<file path="src/rtl/rr_arb_pkg.sv">
// Shared constants, state type and grant encoder for the 4-way round-robin arbiter.
// Latency: none (declarations and a pure function only).
// Backpressure: not applicable.
package rr_arb_pkg;

  localparam int N_REQ = 4;
  localparam int IDX_W = 2;
  localparam int CNT_W = 4;

  typedef enum logic {
    IDLE = 1'b0,
    BUSY = 1'b1
  } state_e;

  // 4:2 encoder with the shared bit mapping idx[0] = g1|g3, idx[1] = g2|g3.
  // An all-zero input encodes to 0.
  function automatic logic [IDX_W-1:0] onehot_to_idx(input logic [N_REQ-1:0] oh);
    return {oh[2] | oh[3], oh[1] | oh[3]};
  endfunction

endpackage

</file>
<file path="src/rtl/rr_pick4.sv">
// Rotating-priority selector: first set req bit at or after ptr, wrapping 3->0.
// Latency: purely combinational.
// Backpressure: none; found is low and onehot is zero when no request is set.
module rr_pick4
  import rr_arb_pkg::*;
(
  input  logic [N_REQ-1:0] req,
  input  logic [IDX_W-1:0] ptr,
  output logic [N_REQ-1:0] onehot,
  output logic             found
);

  // Walk the four positions starting at ptr; the first set request wins.
  always_comb begin
    logic [IDX_W-1:0] idx;
    onehot = '0;
    found  = 1'b0;
    idx    = '0;
    for (int k = 0; k < N_REQ; k++) begin
      idx = ptr + IDX_W'(k);
      if (!found && req[idx]) begin
        onehot[idx] = 1'b1;
        found       = 1'b1;
      end
    end
  end

endmodule

</file>
<file path="src/rtl/rr_arbiter_4.sv">
// Round-robin arbiter for four requesters; registered one-hot grant plus encoded index.
// Latency: req sampled at edge N drives gnt after edge N; release re-arbitrates on that same edge.
// Backpressure: a grant is held while req[cur] stays high; RR_TIMEOUT_EN adds a MAX_HOLD-cycle cap.
module rr_arbiter_4
  import rr_arb_pkg::*;
#(
  parameter int MAX_HOLD = 4
) (
  input  logic             clk,
  input  logic             rst,
  input  logic [N_REQ-1:0] req,
  output logic [N_REQ-1:0] gnt,
  output logic [IDX_W-1:0] gnt_idx,
  output logic             gnt_valid
);

  state_e           state_q, state_d;
  logic [N_REQ-1:0] gnt_q, gnt_d;
  logic [IDX_W-1:0] ptr_q, ptr_d;
  logic [IDX_W-1:0] cur_q, cur_d;

  logic [N_REQ-1:0] pick_onehot;
  logic             pick_found;
  logic [IDX_W-1:0] pick_idx;
  logic             timeout;

  rr_pick4 u_pick (
    .req   (req),
    .ptr   (ptr_q),
    .onehot(pick_onehot),
    .found (pick_found)
  );

  assign pick_idx = onehot_to_idx(pick_onehot);

`ifdef RR_TIMEOUT_EN
  localparam logic [CNT_W-1:0] HOLD_LAST = CNT_W'(MAX_HOLD - 1);

  logic [CNT_W-1:0] hold_cnt_q, hold_cnt_d;

  // The current grant has used its last allowed cycle.
  assign timeout = (hold_cnt_q == HOLD_LAST);

  // Hold counter register.
  always_ff @(posedge clk or posedge rst) begin
    if (rst) begin
      hold_cnt_q <= '0;
    end else begin
      hold_cnt_q <= hold_cnt_d;
    end
  end
`else
  // Without the cap a grant only ends on release, so MAX_HOLD has no role.
  localparam int unused_max_hold = MAX_HOLD;

  assign timeout = 1'b0;
`endif

  // Next state: grant from IDLE, keep or re-arbitrate from BUSY.
  always_comb begin
    state_d = state_q;
    gnt_d   = gnt_q;
    ptr_d   = ptr_q;
    cur_d   = cur_q;
`ifdef RR_TIMEOUT_EN
    hold_cnt_d = hold_cnt_q;
`endif
    case (state_q)
      IDLE: begin
        if (pick_found) begin
          state_d = BUSY;
          gnt_d   = pick_onehot;
          cur_d   = pick_idx;
          ptr_d   = pick_idx + IDX_W'(1);
`ifdef RR_TIMEOUT_EN
          hold_cnt_d = '0;
`endif
        end
      end
      BUSY: begin
        if (req[cur_q] && !timeout) begin
`ifdef RR_TIMEOUT_EN
          hold_cnt_d = hold_cnt_q + CNT_W'(1);
`endif
        end else if (pick_found) begin
          // ptr already points past cur, so a lone holder is only re-granted
          // when nobody else is asking.
          gnt_d = pick_onehot;
          cur_d = pick_idx;
          ptr_d = pick_idx + IDX_W'(1);
`ifdef RR_TIMEOUT_EN
          hold_cnt_d = '0;
`endif
        end else begin
          state_d = IDLE;
          gnt_d   = '0;
`ifdef RR_TIMEOUT_EN
          hold_cnt_d = '0;
`endif
        end
      end
      default: begin
        state_d = IDLE;
        gnt_d   = '0;
      end
    endcase
  end

  // Arbiter state registers; reset clears the grant without waiting for a clock.
  always_ff @(posedge clk or posedge rst) begin
    if (rst) begin
      state_q <= IDLE;
      gnt_q   <= '0;
      ptr_q   <= '0;
      cur_q   <= '0;
    end else begin
      state_q <= state_d;
      gnt_q   <= gnt_d;
      ptr_q   <= ptr_d;
      cur_q   <= cur_d;
    end
  end

  assign gnt       = gnt_q;
  assign gnt_idx   = onehot_to_idx(gnt_q);
  assign gnt_valid = |gnt_q;

endmodule

</file>
<file path="config.mk">
export PLATFORM = asap7
export DESIGN_NAME = rr_arbiter_4
export DESIGN_NICKNAME = d
export VERILOG_FILES = /design/src/rtl/rr_arb_pkg.sv /design/src/rtl/rr_pick4.sv /design/src/rtl/rr_arbiter_4.sv
export SDC_FILE = /design/constraint.sdc
export NUM_CORES = 1
export LEC_CHECK = 0
export ABC_CLOCK_PERIOD_IN_PS = 320
export BUFFER_PORTS_ARGS = -buffer_cell BUFx4_ASAP7_75t_R
export CAP_MARGIN = 10
export CORE_MARGIN = 0.75
export CORE_UTILIZATION = 58
export CORNER = BC
export CTS_CLUSTER_SIZE = 28
export DETAILED_ROUTE_END_ITERATION = 7
export GPL_ROUTABILITY_DRIVEN = 1
export PLACE_DENSITY = 0.83
export SYNTH_ARGS = -nofsm -noshare
export SYNTH_HDL_FRONTEND = slang
export SYNTH_SLANG_ARGS = --single-unit
</file>
<file path="constraint.sdc">
# times in ps, capacitances in fF
create_clock -name clk -period 320 [get_ports clk]
set_input_delay 64 -clock clk [delete_from_list [all_inputs] [get_ports clk]]
set_output_delay 64 -clock clk [all_outputs]
set_load 1 [all_outputs]
</file>
; ---- After elaboration in Yosys (flattened, before gate mapping)
; Index checks and enable logic that the tools add are counted.
[totals]
out_inout_bits = 7
reg_bits = 9
inputBits = 6
[op_classes]
n_eq_ne = 2
n_reduce_logical = 12
magnitude_cmp = 9
n_addsub = 4
n_mux = 39
bitwise = 8
[op_table]
columns = op, n
row1 = two-way mux 4 bit, 7
row2 = < comparator 2 x 3 -> 1 bit (second input constant), 5
row3 = two-way mux 1 bit, 15
row4 = OR 4 bit, 3
row5 = binary-select mux 1 bit (select 2 bit), 5
row6 = demux 1 bit (select 2 bit), 4
row7 = greater-or-equal comparator 2 x 1 -> 1 bit (second input constant), 4
row8 = two-way mux 2 bit, 4
row9 = one-hot mux 2 bit (2 select lines), 2
row10 = one-hot mux 4 bit (2 select lines), 1
row11 = logical AND 1 bit, 7
row12 = adder 2 x 1 -> 2 bit (second input constant), 2
row13 = adder 2 bit (second input constant), 2
row14 = inequality test 2 bit (second input constant), 2
row15 = OR 1 bit, 4
row16 = OR reduction 4 bit, 1
row17 = zero test 1 bit, 3
row18 = one-hot mux 1 bit (2 select lines), 1
row19 = AND reduction 2 bit, 1
row20 = inverter 1 bit, 1

; ---- Longest topological paths before layout
; Gate-level depths: netlist of run 1.
[depth]
word_depth = 17
ltp_mapped = 7
ltp_nobuf = 5

; ---- Cells and area by module
; From an unflattened synthesis of run 1, not the netlist that was laid out.
[unflattened]
cells_unflattened = 83
hier_area_um2 = 10.454
[by_module_without_submodules]
columns = module, instances, cells_per_inst, area_per_inst_um2
row1 = rr_arbiter_4, 1, 60, 8.209
row2 = rr_pick4, 1, 23, 2.245

; ---- Worst setup path after synthesis of run 1
; OpenSTA, ideal clock, no wires.
[synth_timing]
kind = input to register
start = input port req[0]
end = register gnt_q[3] (netlist: gnt[3])
setup_time_ps = 14.7
setup_slack_ps = 128.4
n_path_buf = 2
arrival_ps = 177.0
cell_stages = 7
cell_sequence = BUFx6f AND2x2 AO21x1 AO222x2 BUFx6f NAND2x1 OA21x2
[synth_between]
elab_chain_len = 15
word_cells_on_any_way = 34
[synth_rtl]
columns = element, line_no
row1 = start: declaration, rr_arbiter_4.sv:11  ; input logic [N_REQ-1:0] req,
row2 = binary-select mux 1 bit (select 2 bit), rr_pick4.sv:21  ; if (!found && req[idx]) begin
row3 = two-way mux 1 bit (implied by the code), rr_pick4.sv:21
row4 = two-way mux 1 bit, rr_pick4.sv:21
row5 = zero test 1 bit, rr_pick4.sv:21
row6 = logical AND 1 bit, rr_pick4.sv:21
row7 = two-way mux 1 bit, rr_pick4.sv:21
row8 = zero test 1 bit, rr_pick4.sv:21
row9 = logical AND 1 bit, rr_pick4.sv:21
row10 = two-way mux 1 bit, rr_pick4.sv:21
row11 = zero test 1 bit, rr_pick4.sv:21
row12 = logical AND 1 bit, rr_pick4.sv:21
row13 = two-way mux 4 bit or two-way mux 1 bit (tied branches), rr_pick4.sv:21
row14 = two-way mux 4 bit, rr_arbiter_4.sv:85  ; end else if (pick_found) begin
row15 = two-way mux 4 bit, rr_arbiter_4.sv:81  ; if (req[cur_q] && !timeout) begin
row16 = one-hot mux 4 bit (2 select lines), rr_arbiter_4.sv:68  ; case (state_q)
row17 = end signal: assignment, rr_arbiter_4.sv:118  ; gnt_q <= gnt_d;
row18 = end: declaration, rr_arbiter_4.sv:18  ; logic [N_REQ-1:0] gnt_q, gnt_d;
; Parallel ways exist; a longest one is shown, timed or not. The select of a mux whose other input is x is not followed.
; A chain may end at the register's enable or synchronous reset.

; ---- Worst setup path after layout of run 1
[layout_timing]
start = register gnt_q[3] (netlist: gnt[3])
end = output port gnt_valid
[layout_between]
elab_chain_len = 1
[layout_rtl]
columns = element, line_no
row1 = OR reduction 4 bit, rr_arbiter_4.sv:126  ; assign gnt_valid = |gnt_q;
row2 = end: declaration, rr_arbiter_4.sv:14  ; output logic gnt_valid
; Every way passes these cells.

==> results of run 1 <==
==> how the worst max path moves through the flow <==
stage / slack [ps] / end / from
floorplan: 128 / gnt[3] / req[0]
global placement: 118 / gnt[3] / req[0]
detailed placement: 117 / gnt[2] / req[0]
CTS: 123 / gnt_valid / gnt[3]
global route: 119 / gnt_valid / gnt[3]
finish: 124 / gnt_valid / gnt[3]
==> cell usage in the layout (no fill, tap or decap), types with 2 or more instances in the layout <==
cell,instances
BUFx4_ASAP7_75t_R,12
OA21x2_ASAP7_75t_R,7
AO21x1_ASAP7_75t_R,8
AND2x2_ASAP7_75t_R,5
NOR2x1_ASAP7_75t_R,2
NAND2x1_ASAP7_75t_R,7
TIEHIx1_ASAP7_75t_R,9
OA211x2_ASAP7_75t_R,2
INVx1_ASAP7_75t_R,14
OR3x1_ASAP7_75t_R,3
BUFx2_ASAP7_75t_R,4
DFFASRHQNx1_ASAP7_75t_R,9
==> layer usage <==
metal  share of wire  global-route usage  vias up
M1                 -                   -      280
M5             0.041             0.02632        0
M7                 0                   0        -
M3              0.50              0.1344       29
M2              0.38              0.1524      367
M6                 0                   0        0
M4             0.068             0.02229        8
==> power by group through the flow <==
stage	sequential (µW)	combinational, µW	clock [µW]
CTS	101	180	30.6
detailed placement	101	179	0
finish	101	179	30.1
global placement	101	177	0
global route	103	187	31.9
floorplan	92.5	155	0
==> final cells by class <==
class | instances | area [µm²] | share of cell area
Tie cell | 9 | 0.3937 | 0.03396
Multi-Input combinational cell | 46 | 4.782 | 0.4126
Tap cell | 28 | 0.8165 | 0.07044
Inverter | 15 | 0.6707 | 0.05786
Clock buffer | 4 | 0.2916 | 0.02516
Timing Repair Buffer | 12 | 1.225 | 0.1057
Sequential cell | 9 | 3.412 | 0.2943
==> through the flow <==
| stage | power (µW) | instances |
|---|---|---|
| 3_3_place_gp | 278.1 | 119 |
| 6_report | 310.0 | 123 |
| 3_5_place_dp | 280.3 | 119 |
| 2_1_floorplan | 247.6 | 83 |
| 5_1_grt | 322.3 | 123 |
| 4_1_cts | 310.7 | 123 |
==> kinds of logic after synthesis <==
family,share of synthesized area
other,0.004644
AOI/OAI and AO/OA,0.3019
buffers and inverters,0.1254
and+or+nand+nor,0.2059
DFF,0.3622
==> flip-flops by register name, indices dropped and copies added, names as in the netlist <==
name / count
state_q: 1
ptr_q: 2
gnt: 4
cur_q: 2
==> worst max-delay path, stage by stage (launching register included) <==
cell,delay [ps]
DFFASRHQNx1_ASAP7_75t_R,56
AND4x1_ASAP7_75t_R,25
INVx1_ASAP7_75t_R,6
BUFx4_ASAP7_75t_R,18
==> reports/results.env, run 1 <==
RUN_STATUS='finished clean'
SEQ_POWER_SHARE=0.325
DR.PASS1.ITERS=4
POWER.SHARE.COMBINATIONAL=0.578
SETUP.WORST_PATH.START_CLASS='register'
FINAL-MAX-SLEW-VIOLATION-COUNT=0
TOP_LEVEL_PORTS=13
CRITPATHARRIVALTIME_PS=132
GRT_FIRST_PASS_WIRELENGTH_UM=253
POST_CTS.REPAIR.SETUP_BUFFERS=0
HOLD_PATH.CLASS='register to register'
CTS_MAX_LEVEL=1
POSTLAYOUTCELLAREA_UM2=11.59
SYNTH_FF_TYPE='DFFASRHQNx1_ASAP7_75t_R'
TRITONCTS='built'
MAX_SLEW.WORST_PIN.SLEW_PS=52.49
CORE_AREA_UM2=15.10
CLK-INSERTION-DELAY-LATE_PS=28
MAX_FREQ_MHz=5097
DRT-VIAS-PER-INSTANCE=5.561
CAP_VIOL_MAX_COUNT=0
DRT_ITER0_DRC=17
POSTROUTEANTENNANETS=0
MAX-SLEW-MARGIN-REL=0.8360
GLOBAL_ROUTE.OVERFLOW_TOTAL=0
FINAL.SETUP_SKEW_PS=1.919
GRT_SETUP_UNREPAIRED='no'
DRC=0
STD_CELL_ROWS=14
SWSHARE=0.3765
WL_M3_UM=73
SETUP_WS_PS=123.8
FINAL_UTIL=0.7674
N_ANTENNA_CELL=0
VIAS_IN_THE_FIRST_GLOBAL_ROUTE=632
DIE_W_UM=5.529
SYNTH.AVG_CELL_AREA_UM2=0.1256
FINAL_LAYOUT_SIZE_SUFFIX_GT1_FRAC=0.3895
SYNTHTOLAYOUTAREAGROWTH_PCT=23.06
GP_CONGESTION=0.5002
INITIAL_UTILIZATION=0.6236
TIMING.REG2REG.WORST_PATH_DEPTH=5
DPL.HPWL_UM=122.5
TOTALNEGATIVESETUPSLACK_PS=0
CTS.HOLD.BUFFERS_ADDED=0
FIN_NETS=102
POST_SYNTH_NUM_CELL_TYPES=25
PRE_CTS_WS_PS=116.8
MAX-CLOCK-PATH-BUFFERS=2
CLK_PIN_SLEW_WORST_PATHS_PS=11
GRT_START_MAX_NET_PINS=11
SYNTHTOPCELLSBYAREA='DFFASRHQNx1_ASAP7_75t_R, OA21x2_ASAP7_75t_R, AO21x1_ASAP7_75t_R, INVx1_ASAP7_75t_R, NAND2x1_ASAP7_75t_R'
NUMBER_OF_HOLD_VIOLATIONS_IN_THE_FINAL_REPORT=0
PLACEMENT.CELL_AREA_UM2=11.30
DR_WL_M4_UM=10
POWER.IR.VDD_WORST_uV=5084
HOLD-WORST-SLACK_PS=45.00
WORST-R2R-SETUP-SLACK_PS=144
P_LEAK_uW=0.005635
SYNTH_SEQ_AREA_SHARE=0.3622
SYNTH.TOP_CELL.AREA_SHARE=0.3622
DIE_H_UM=5.529
POST_SYNTH_MOST_FREQUENT_CELLS='INVx1_ASAP7_75t_R, DFFASRHQNx1_ASAP7_75t_R, AO21x1_ASAP7_75t_R, NAND2x1_ASAP7_75t_R, OA21x2_ASAP7_75t_R'
SYNTH_TOP_AREA_CELL='DFFASRHQNx1_ASAP7_75t_R'
INTERNAL_POWER_uW=193.3
POST_CTS.RESIZED_INSTANCES=0
ROUTE.VIAS.TOTAL=684
YOSYSWARNINGCOUNT=1
LAYOUT.FILLER_CELLS=82
SYNTHMOSTINSTANTIATEDCELL='INVx1_ASAP7_75t_R'
SWITCHING_POWER_uW=116.7
DETAIL_ROUTE.WIRELENGTH.M2_UM=56
TIME_THE_WORST_PATH_NEEDS_WITH_I_O_DELAYS_AND_SETUP_PS=196.2
WORSTPATHMAXFANOUT=5
TRITONCTS_BUFFER_COUNT=3
TIMING.FINAL.SETUP_VIOLATIONS=0
DIE_AREA_UM2=30.57
HOLD_END='cur_q[0]'
WORSTPATHREQUIRED_PS=256
CLOCK_POWER_SHARE=0.097
PWR_DENSITY_CELL_mW_PER_MM2=26740
SYN_AREA_UM2=9.419
YS_ASYNC_SR_FRACTION=1.000
PLACEMENT.IO_BUFFERS=12
PERIOD_SHARE=0.6131
POST_SYN_INSTANCES=75
WORST_R2R_STARTPOINT='ptr_q[1]'
ROOT_BUFFER='BUFx2_ASAP7_75t_R'
CLOCK_SINKS=9
DETAIL_ROUTE.WL_PER_CELL_UM=1.187
WHS_PATH_DEPTH=1
POSTSYNTHREGISTERBITS=9
HOLD_PATH_STARTPOINT='cur_q[0]'
CRIT-REG2REG-CAPTURE='gnt[0]'
TOTALWIRELENGTH_UM=146
GRT_UTIL_ALL_LAYERS=0.06846
WORSTSETUPPATHTYPE='register to primary output'
CRITICAL_PATH.ENDPOINT_TYPE='primary output'
Note: power is estimated with default switching activity, not from simulation.
==> run 2, diff against run 1 <==
Settings changed: ABC_CLOCK_PERIOD_IN_PS 320 to 170, CORE_UTILIZATION 58 to 49, PLACE_DENSITY 0.83 to 0.75.
Clock period 320 ps to 170 ps, I/O delays scaled along.
==> reports/results.env, run 2 (synthesis results as in run 1) <==
WL_M3_UM=85  # +16%
POWER.IR.VDD_WORST_uV=12610  # +150%
CTS_MAX_LEVEL=1  # unchanged
POSTROUTEANTENNANETS=0  # unchanged
SEQ_AREA_UM2=3.412  # unchanged
FIN_NETS=111  # +8.8%
GRT_FIRST_PASS_WIRELENGTH_UM=253  # unchanged
WORSTPATHMAXFANOUT=8  # +3
GRT_START_MAX_NET_PINS=10  # -1
CORE_AREA_UM2=18.90  # +25%
CRITPATHARRIVALTIME_PS=186  # +54 ps
DETAIL_ROUTE.WL_PER_CELL_UM=1.213  # +2.2%
CLOCK_SINKS=9  # unchanged
MAX-SLEW-MARGIN-REL=0.8264  # -0.009529
WORST_R2R_STARTPOINT='cur_q[1]'
DETAIL_ROUTE.WIRELENGTH.M2_UM=62  # +11%
CLK_PIN_SLEW_WORST_PATHS_PS=15  # +3 ps
POWER.TOTAL_uW=631.6  # +100%
GRT_SETUP_UNREPAIRED='yes'
N_ANTENNA_CELL=0  # unchanged
MAX_SLEW.WORST_PIN.SLEW_PS=55.54  # +3.049 ps
CRIT-REG2REG-CAPTURE='gnt[1]'
TIMING.FINAL.SETUP_VIOLATIONS=0  # unchanged
DPL.HPWL_UM=127.2  # +3.8%
CRITICAL_PATH.ENDPOINT_TYPE='register'
SETUP.WORST_PATH.START_CLASS='register'
ROUTE.VIAS.TOTAL=761  # +11%
FINAL_LAYOUT_SIZE_SUFFIX_GT1_FRAC=0.4423  # +0.05283
GRT_UTIL_ALL_LAYERS=0.05850  # -0.009957
PERIOD_SHARE=0.9981
DR_WL_M4_UM=11  # +10%
HOLD_PATH.CLASS='primary input to async pin'
WORSTSETUPPATHTYPE='register to register'
PLACEMENT.IO_BUFFERS=12  # unchanged
FINAL.SETUP_SKEW_PS=2.187  # +0.2677 ps
TRITONCTS='built'
DRC=0  # unchanged
MULTI_INPUT_COMB_AREA_UM2=4.782  # unchanged
LARGEST_REGISTER_FF_COUNT=4  # unchanged
MAX-CLOCK-PATH-BUFFERS=2  # unchanged
WORST-R2R-SETUP-SLACK_PS=0.3  # -144 ps
DRT_ITER0_DRC=21  # +4
CAP_VIOL_MAX_COUNT=0  # unchanged
INITIAL_UTILIZATION=0.4985  # -0.1251
TOP_LEVEL_PORTS=13  # unchanged
FINAL_UTIL=0.6613  # -0.1061
DRT-VIAS-PER-INSTANCE=5.596  # +0.62%
NUMBER_OF_HOLD_VIOLATIONS_IN_THE_FINAL_REPORT=0  # unchanged
WORSTPATHREQUIRED_PS=186  # -70 ps
ROOT_BUFFER='BUFx2_ASAP7_75t_R'
PLACED_CELLS_INCL_TAPS=128  # +7.6%
RUN_STATUS='finished clean'
FINAL_COMMON_CELL='INVx1_ASAP7_75t_R'
SYNTHTOLAYOUTAREAGROWTH_PCT=32.66
TIME_THE_WORST_PATH_NEEDS_WITH_I_O_DELAYS_AND_SETUP_PS=169.7
CLK-INSERTION-DELAY-LATE_PS=29  # about the same
VIAS_IN_THE_FIRST_GLOBAL_ROUTE=651  # +3.0%
TIMING.REG2REG.WORST_PATH_DEPTH=5  # unchanged
MOSTFREQUENTLAYOUTCELLS='INVx1_ASAP7_75t_R, BUFx4_ASAP7_75t_R, DFFASRHQNx1_ASAP7_75t_R, TIEHIx1_ASAP7_75t_R, BUFx3_ASAP7_75t_R'
GP_CONGESTION=0.4862  # -2.8%
STD_CELL_ROWS=16  # +2
DR.PASS1.ITERS=2  # -2
DIE_AREA_UM2=34.62  # +13%
DIE_W_UM=5.884  # +6.4%
TOTALWIRELENGTH_UM=165  # +13%
PWR_DENSITY_CELL_mW_PER_MM2=50550  # +89%
DIE_H_UM=5.884  # +6.4%
TRITONCTS_BUFFER_COUNT=3  # unchanged
P_LEAK_uW=0.006242  # +11%
MAX_FREQ_MHz=5894
GLOBAL_ROUTE.OVERFLOW_TOTAL=0  # unchanged
LAYOUT.FILLER_CELLS=104  # +27%
FINAL-MAX-SLEW-VIOLATION-COUNT=0  # unchanged
POST_LAYOUT_NONFILLER_INSTANCES=136  # +11%
## run 2: repair_timing
item                       CTS  global route
resized for setup            0             0
hold buffers                 0             0
setup buffers                0             4
setup endpoints to repair    0             8
## run 2: worst max-delay path by stage
stage / start / endpoint
after CTS: ptr_q[1] / gnt[0]
after floorplan: cur_q[1] / gnt[3]
after detailed placement: ptr_q[1] / gnt[0]
after global placement: req[0] / gnt[1]
after global routing: cur_q[1] / gnt[1]
final: cur_q[1] / gnt[1]
## run 2: cell type report
type / count / area share
timing repair buffer: 21 / 0.1610
tap: 32 / 0.07468
clock buffer: 4 / 0.02334
multi-input combinational: 46 / 0.3827
tie: 9 / 0.03151
inverter: 15 / 0.05368
sequential: 9 / 0.2730
## run 2: metal layers
| layer | global-route usage | vias to the layer above | part of all wire |
|---|---|---|---|
| M1 | - | 298 | - |
| M3 | 0.1086 | 42 | 0.52 |
| M5 | 0.03205 | 0 | 0.030 |
| M4 | 0.01233 | 10 | 0.067 |
| M7 | 0 | - | 0 |
| M2 | 0.1365 | 411 | 0.38 |
| M6 | 0 | 0 | 0 |
## run 2: report_power, final
part / switching [µW] / total, µW / internal, µW
clock network: 29.7 / 60.8 / 31.1
registers: 38.0 / 173 / 135
logic: 166 / 398 / 232
## run 2: stage by stage
stage | setup TNS (ps) | setup slack, ps | area (µm²) | hold slack, ps
6_report | 0 | 0.3217 | 12.50 | 20.54
5_1_grt | -12.98 | -4.541 | 12.50 | 21.17
4_1_cts | 0 | 0.2256 | 12.15 | 21.20
3_5_place_dp | 0 | 0.6701 | 11.85 | 43.48
3_3_place_gp | 0 | 0.6492 | 11.85 | 42.21
2_1_floorplan | 0 | 8.192 | 9.769 | 31.14
## run 2: critical path, stage by stage, from the launching register on
cell and delay [ps]:
DFFASRHQNx1_ASAP7_75t_R 47, AND2x2_ASAP7_75t_R 20, AO21x1_ASAP7_75t_R 17, AO222x2_ASAP7_75t_R 43, NAND2x1_ASAP7_75t_R 12, OA21x2_ASAP7_75t_R 17
